### config.mk
export PLATFORM = asap7
export DESIGN_NAME = move_request_ctrl
export DESIGN_NICKNAME = d
export VERILOG_FILES = /design/src/rtl/move_request_ctrl.sv
export SDC_FILE = /design/constraint.sdc
export NUM_CORES = 1
export LEC_CHECK = 0
export ABC_AREA = 0
export BUFFER_PORTS_ARGS = -buffer_cell BUFx2_ASAP7_75t_R
export CORE_UTILIZATION = 49
export CORNER = WC
export CTS_BUF_LIST = BUFx16f_ASAP7_75t_R
export DETAILED_ROUTE_END_ITERATION = 10
export PLACE_DENSITY_LB_ADDON = 0.15
export SYNTH_ARGS = -nofsm -noshare
export SYNTH_HDL_FRONTEND = slang
export SYNTH_SLANG_ARGS = --single-unit
### constraint.sdc
# times in ps, capacitances in fF
create_clock -name clock -period 460 [get_ports clock]
set_clock_uncertainty 15 [all_clocks]
set_input_delay 92 -clock clock [delete_from_list [all_inputs] [get_ports clock]]
set_output_delay 92 -clock clock [all_outputs]
set_load 0.5 [all_outputs]
### src/rtl/move_request_ctrl.sv
// move_request_ctrl: direction buttons -> one-cycle move pulses, one at a time.
// Ports: clock, reset (async high); key_left/right/up/down raw buttons;
//   enable gates new requests; move_done acks the last move;
//   move_left/right/up/down pulses; busy while a move is outstanding;
//   timeout_err sticky when move_done never arrives.
// Build option: define MOVE_REPEAT_EN for hold-to-repeat in HOLD.
module move_request_ctrl #(
  parameter int DEBOUNCE_CYCLES = 16,
  parameter int REPEAT_DELAY    = 6250000,
  parameter int REPEAT_RATE     = 1562500,
  parameter int DONE_TIMEOUT    = 64
) (
  input  logic clock,
  input  logic reset,
  input  logic key_left,
  input  logic key_right,
  input  logic key_up,
  input  logic key_down,
  input  logic enable,
  input  logic move_done,
  output logic move_left,
  output logic move_right,
  output logic move_up,
  output logic move_down,
  output logic busy,
  output logic timeout_err
);

  localparam int DBW = $clog2(DEBOUNCE_CYCLES + 1);
  localparam int TOW = $clog2(DONE_TIMEOUT + 1);
  localparam int STW = $clog2(DEBOUNCE_CYCLES + 4);
  localparam logic [DBW-1:0] DB_LAST = DBW'(DEBOUNCE_CYCLES - 1);
  localparam logic [TOW-1:0] TO_LAST = TOW'(DONE_TIMEOUT - 1);
  localparam logic [STW-1:0] ST_END  = STW'(DEBOUNCE_CYCLES + 3);

  typedef enum logic [1:0] {
    S_IDLE,
    S_ISSUE,
    S_WAIT,
    S_HOLD
  } state_t;

  // bit order everywhere: 0=left 1=right 2=up 3=down
  logic [3:0] w_key;
  logic [3:0] r_sync1;
  logic [3:0] r_sync2;
  logic [3:0] r_deb;
  logic [3:0] r_deb_q;
  logic [3:0][DBW-1:0] r_db_cnt;

  assign w_key = {key_down, key_up, key_right, key_left};

  always_ff @(posedge clock or posedge reset) begin
    if (reset) begin
      r_sync1  <= '0;
      r_sync2  <= '0;
      r_deb    <= '0;
      r_deb_q  <= '0;
      r_db_cnt <= '0;
    end else begin
      r_sync1 <= w_key;
      r_sync2 <= r_sync1;
      r_deb_q <= r_deb;
      for (int k = 0; k < 4; k++) begin
        if (r_sync2[k] != r_deb[k]) begin
          if (r_db_cnt[k] == DB_LAST) begin
            r_deb[k]    <= ~r_deb[k];
            r_db_cnt[k] <= '0;
          end else begin
            r_db_cnt[k] <= r_db_cnt[k] + DBW'(1);
          end
        end else begin
          r_db_cnt[k] <= '0;
        end
      end
    end
  end

  // Edges are ignored until a key held through reset has had time
  // to debounce high, so it must be released and pressed again.
  logic [STW-1:0] r_st_cnt;
  logic           w_ready;

  assign w_ready = (r_st_cnt == ST_END);

  always_ff @(posedge clock or posedge reset) begin
    if (reset) begin
      r_st_cnt <= '0;
    end else if (!w_ready) begin
      r_st_cnt <= r_st_cnt + STW'(1);
    end
  end

  logic       w_x_ok;
  logic       w_y_ok;
  logic [3:0] w_rise;
  logic [3:0] w_pick;

  assign w_x_ok = ~(r_deb[0] & r_deb[1]);
  assign w_y_ok = ~(r_deb[2] & r_deb[3]);
  assign w_rise = r_deb & ~r_deb_q &
                  {w_y_ok, w_y_ok, w_x_ok, w_x_ok};

  always_comb begin
    w_pick = 4'b0000;
    priority case (1'b1)
      w_rise[0]: w_pick = 4'b0001;
      w_rise[1]: w_pick = 4'b0010;
      w_rise[2]: w_pick = 4'b0100;
      w_rise[3]: w_pick = 4'b1000;
      default:   w_pick = 4'b0000;
    endcase
  end

  state_t         r_state;
  state_t         w_next;
  logic [3:0]     r_dir;
  logic [TOW-1:0] r_to_cnt;
  logic           r_err;
  logic           w_load;
  logic           w_err_set;

`ifdef MOVE_REPEAT_EN
  localparam int RP_MAX = (REPEAT_DELAY > REPEAT_RATE) ?
                          REPEAT_DELAY : REPEAT_RATE;
  localparam int RPW = $clog2(RP_MAX + 1);
  localparam logic [RPW-1:0] RP_SAT   = RPW'(RP_MAX);
  localparam logic [RPW-1:0] DLY_LAST = RPW'(REPEAT_DELAY - 1);
  localparam logic [RPW-1:0] RTE_LAST = RPW'(REPEAT_RATE - 1);

  logic [RPW-1:0] r_rep_cnt;
  logic           r_rep_first;
  logic [RPW-1:0] w_rep_lim;

  assign w_rep_lim = r_rep_first ? DLY_LAST : RTE_LAST;
`else
  logic w_unused_rep;
  assign w_unused_rep = ^{REPEAT_DELAY, REPEAT_RATE};
`endif

  always_comb begin
    w_next    = r_state;
    w_load    = 1'b0;
    w_err_set = 1'b0;
    unique case (r_state)
      S_IDLE: begin
        if (enable && w_ready && |w_rise) begin
          w_next = S_ISSUE;
          w_load = 1'b1;
        end
      end
      S_ISSUE: w_next = S_WAIT;
      S_WAIT: begin
        if (move_done) begin
          w_next = S_HOLD;
        end else if (r_to_cnt == TO_LAST) begin
          w_next    = S_IDLE;
          w_err_set = 1'b1;
        end
      end
      S_HOLD: begin
        if (~|(r_deb & r_dir)) begin
          w_next = S_IDLE;
`ifdef MOVE_REPEAT_EN
        end else if (enable && r_rep_cnt >= w_rep_lim) begin
          w_next = S_ISSUE;
`endif
        end
      end
      default: w_next = S_IDLE;
    endcase
  end

  always_ff @(posedge clock or posedge reset) begin
    if (reset) begin
      r_state  <= S_IDLE;
      r_dir    <= '0;
      r_to_cnt <= '0;
      r_err    <= 1'b0;
    end else begin
      r_state <= w_next;
      if (w_load) begin
        r_dir <= w_pick;
      end
      if (w_err_set) begin
        r_err <= 1'b1;
      end
      if (r_state == S_WAIT && r_to_cnt != TO_LAST) begin
        r_to_cnt <= r_to_cnt + TOW'(1);
      end else if (r_state != S_WAIT) begin
        r_to_cnt <= '0;
      end
    end
  end

`ifdef MOVE_REPEAT_EN
  // Counts from the pulse, so the period is measured pulse to pulse.
  always_ff @(posedge clock or posedge reset) begin
    if (reset) begin
      r_rep_cnt   <= '0;
      r_rep_first <= 1'b0;
    end else begin
      unique case (r_state)
        S_ISSUE: r_rep_cnt <= RPW'(1);
        S_WAIT: begin
          if (r_rep_cnt != RP_SAT) begin
            r_rep_cnt <= r_rep_cnt + RPW'(1);
          end
        end
        S_HOLD: begin
          if (enable && r_rep_cnt != RP_SAT) begin
            r_rep_cnt <= r_rep_cnt + RPW'(1);
          end
        end
        default: r_rep_cnt <= '0;
      endcase
      if (w_load) begin
        r_rep_first <= 1'b1;
      end else if (r_state == S_HOLD && w_next == S_ISSUE) begin
        r_rep_first <= 1'b0;
      end
    end
  end
`endif

  logic w_issue;
  assign w_issue     = (r_state == S_ISSUE);
  assign move_left   = w_issue & r_dir[0];
  assign move_right  = w_issue & r_dir[1];
  assign move_up     = w_issue & r_dir[2];
  assign move_down   = w_issue & r_dir[3];
  assign busy        = w_issue | (r_state == S_WAIT);
  assign timeout_err = r_err;

endmodule

==> results.md <==
- The run finished with clean final reports.
- The worst path in the final design needs a cycle of between 400 and 500 ps, including I/O delays and setup.
- The hold-critical path endpoint is r_sync1[2]$_DFF_PP0_.
- 0 antenna diodes ended up in the layout.
- Clock tree synthesis found a total of 55 sinks.
- Walking the worst path, the cells encountered are INVx1 -> NAND2x1 -> INVx1 -> OR2x2 -> BUFx2.
- The number of buffers and inverters on the critical path is 3.
- The clock-pin slew on the worst setup and hold paths is approximately 19 ps.
- The placed wire-length estimate after detailed placement is between 300 and 400 um.
- In the final design database the tool counted roughly 290 nets.
- The tree is rooted in a BUFx16f_ASAP7_75t_R.
- For this run, the slowest stage of the critical path takes 101 ps.
- After detailed routing, the M3 layer carries between 200 and 300 um of wire.
- The cell type with the highest occurrence count on the critical path is INVx1_ASAP7_75t_R.
- The count of pins on the block boundary is 14.
- For the pin with the worst max-slew slack, the measured transition is around 150 ps.
- In this run the register-to-register setup slack is roughly 60 ps.
- The kind of start point of the critical path is a register.
- STA classifies the critical path endpoint as a primary output.
- Routability-driven placement finished with a final weighted congestion of a little over 0.5.
- Once detail routing completed, the nets flagged for antenna violations numbered 0.
- After detailed routing, the total wire length is between 400 and 500 um.
- The data arrival time of the worst path is about 330 ps.
- The worst voltage drop across the vdd grid is 2.49 mV.
- Entering global routing, the biggest net connects between 50 and 60 pins.
- The first routing iteration left 100 violations.
- The insertion delay of the later-clocked pin in the worst-skew pair is a little under 60 ps.
- The worst hold margin is approximately 20 ps.
- For this run, the total global-route usage over all layers was measured as slightly below 6%.
- The total routed wire length on the M2 layer is around 190 um.
- The startpoint identified for the worst hold timing path is key_up.
- The number of buffers between clock root and the deepest sink is 2.
- Post-CTS timing repair inserted 0 buffers for setup.
- The logic depth of the worst register-to-register path is 4.
- The required time of the worst setup path is between 300 and 400 ps.
- Post-CTS repair changed the size of 0 cells.
- The core region is around 71 um2.
- During placement, the flow inserted port buffers numbering 13.
- The area added between synthesis and finish is 19.1%.
- The slowest stage of the critical path is the DFFASRHQNx1_ASAP7_75t_R cell.
- The xor and xnor fraction of the mapped netlist area is 5.43%.
- The total of max-cap violations is 0.
- The number of standard cells after synthesis is 210.
- The number of hold buffers added after CTS is 0.
- TritonCTS built the clock tree.
- After detailed routing, the number of remaining DRC violations is 0.
- The die covers 110 um2.
- The first-pass GRT wire length is roughly 850 um.
- Of the total synthesized cell area, the portion taken by AND, OR, NAND and NOR gates is about 21%.
- Summed over all cells, the static leakage comes to approximately 400 nW.
- In the routed layout, each cell is associated on average with a via count of 5.79.
- The effective utilization at floorplan is about half.
- The critical path start-end classification is register to primary output.
- The fill cell instance count of the final layout is between 300 and 400.
- The total via count after detailed routing is roughly 2,000.
- The final count of hold timing violations is 0.
- After synthesis, the largest family of logic cells by area is simple AND/OR/NAND/NOR gates.
- Setup total negative slack on the finished layout was measured at 0 ps.
- The CTS H-tree depth is 2.
- The total CTS buffers is 5.
- The number of search-and-repair iterations in the first detailed-routing pass is 3.
- The sequential element share of the synthesized area is 58.9%.
- The startpoint identified for the worst register-to-register timing path is r_state[1]$_DFFE_PP0P_.
- For this run, the number of Yosys warnings is 1.
- From bottom edge to top edge, the die measures approximately 11 um.
- After synthesis the cells add up to 35.4 um2.
- Setup violations remaining at the end of the flow were counted as 0.
- The synthesized netlist devotes 9.96% of its cell area to compound gates.
- The M4 wire length is 23 um.
- The max-slew headroom at the worst pin is a little over half.
- Counting instances, the worst hold path has a depth of 1.
- The endpoint of the lowest-slack register-to-register path is r_dir[3]$_DFFE_PP0P_.
- The floorplan has 31 rows.
- Of the total synthesized cell area, the portion taken by full adders, half adders and majority gates is 0%.
- Summed over all layers, the global routing overflow is 0.
- Counting distinct cell types in the post-synthesis netlist gives 27.
- The class of the tightest hold or removal check is input pin to register.
- Timing would allow up to approximately 2300 MHz.
- The average cell area after synthesis is around 0.17 um2.
- The total power per unit cell area is 5430 mW/mm2.
- Along the worst path, the maximum fanout reaches 5.
- Setup repair after global routing left no endpoint under its margin.
- After detailed routing, the average wire length per cell comes to roughly 1.4 um.
- The floorplan die width is 10.5 um.
- Among cell families on the critical path, the largest total delay comes from flip-flops.
- The final clock period utilization by the worst path is a little over nine tenths.
- The number of global-route vias before repair is 1,922.
- The post-synthesis register bit count is 55.
- The library cells used most frequently in the layout, excluding fill and tap cells, are 55 x DFFASRHQNx1_ASAP7_75t_R, 55 x TIEHIx1_ASAP7_75t_R, 25 x INVx1_ASAP7_75t_R.
- Of the cells placed in the final design, the portion with a size suffix greater than 1 is roughly 22%.
- The final max-slew violation count is 0.
metal layers:
metal	up-vias	global-route usage (%)	part of all wire, %
M1	780	-	-
M2	1142	12.7	39
M3	57	12.0	53
M4	14	1.91	4.8
M5	0	1.80	2.7
M6	0	0	0
M7	-	0	0
flip-flops by register name, summed over array words and instances (netlist names):
name	count
r_db_cnt	20
r_to_cnt	7
r_st_cnt	5
r_deb	4
r_deb_q	4
r_dir	4
r_sync1	4
r_sync2	4
r_state	2
timeout_err	1
kinds of logic (layout without fill, tap and decap cells):
| family | after synthesis | count (layout) |
|---|---|---|
| AND/OR/NAND/NOR | 82 | 82 |
| other | 1 | 55 |
| AO/OA/AOI/OAI | 30 | 30 |
| flip-flops | 55 | 55 |
| XOR/XNOR | 12 | 12 |
| buffers and inverters | 30 | 48 |
where the power goes:
group | internal, mW | switching [mW]
registers | 0.0839 | 0.00802
logic | 0.0183 | 0.0172
clock network | 0.0610 | 0.0403
total | 0.163 | 0.0655
worst max path at each step:
stage                             from                       to  cells after the start
5_1_grt         r_state[0]$_DFFE_PP0P_                     busy                      5
3_5_place_dp    r_state[1]$_DFFE_PP0P_   r_state[0]$_DFFE_PP0P_                      4
6_report        r_state[0]$_DFFE_PP0P_                     busy                      5
4_1_cts         r_state[0]$_DFFE_PP0P_                     busy                      5
3_3_place_gp    r_state[1]$_DFFE_PP0P_     r_dir[3]$_DFFE_PP0P_                      4
2_1_floorplan  r_to_cnt[0]$_DFFE_PP0P_  r_to_cnt[2]$_DFFE_PP0P_                      5
stage by stage:
stage               instances  cell area [um2]  power, mW  utilization, %  setup slack, ps
floorplan                 264             37.8      0.122               -             64.8
global placement          336             40.3      0.129            57.2             74.1
CTS                       344             42.2      0.231            59.8             25.3
finish                    344             42.2      0.229            59.8             24.4
global route              344             42.2      0.236            59.8             13.0
detailed placement        336             40.3      0.129            57.2             68.1
cell usage after synthesis:
master	count	area, um2
AO21x1_ASAP7_75t_R	4	0.350
XNOR2x2_ASAP7_75t_R	2	0.321
DFFASRHQNx1_ASAP7_75t_R	55	20.8
NAND2x1_ASAP7_75t_R	11	0.962
NOR2x1_ASAP7_75t_R	14	1.22
AO22x1_ASAP7_75t_R	1	0.131
AND5x1_ASAP7_75t_R	2	0.233
BUFx2_ASAP7_75t_R	1	0.0729
OR2x2_ASAP7_75t_R	3	0.262
AND3x1_ASAP7_75t_R	19	1.66
TIEHIx1_ASAP7_75t_R	1	0.0437
OR3x1_ASAP7_75t_R	10	0.875
OR3x2_ASAP7_75t_R	3	0.306
AND2x2_ASAP7_75t_R	11	0.962
OAI22x1_ASAP7_75t_R	2	0.292
AND4x1_ASAP7_75t_R	4	0.408
OA211x2_ASAP7_75t_R	5	0.583
BUFx3_ASAP7_75t_R	3	0.262
XOR2x2_ASAP7_75t_R	10	1.60
NOR3x2_ASAP7_75t_R	1	0.292
OR4x1_ASAP7_75t_R	4	0.408
OA31x2_ASAP7_75t_R	1	0.219
OA21x2_ASAP7_75t_R	4	0.408
OAI21x1_ASAP7_75t_R	8	0.933
AO221x1_ASAP7_75t_R	1	0.146
INVx1_ASAP7_75t_R	26	1.14
AOI21x1_ASAP7_75t_R	4	0.467
area by class of cell:
cell class | count | area (um2) | share of cell area, %
Timing Repair Buffer | 14 | 1.06 | 2.52
Tie cell | 55 | 2.41 | 5.71
Clock inverter | 3 | 0.233 | 0.553
Clock buffer | 5 | 1.60 | 3.80
Inverter | 26 | 1.15 | 2.73
Multi-Input combinational cell | 124 | 13.0 | 30.9
Tap cell | 62 | 1.81 | 4.29
Sequential cell | 55 | 20.8 | 49.4
No activity file was read; power rests on OpenSTA's default activity.
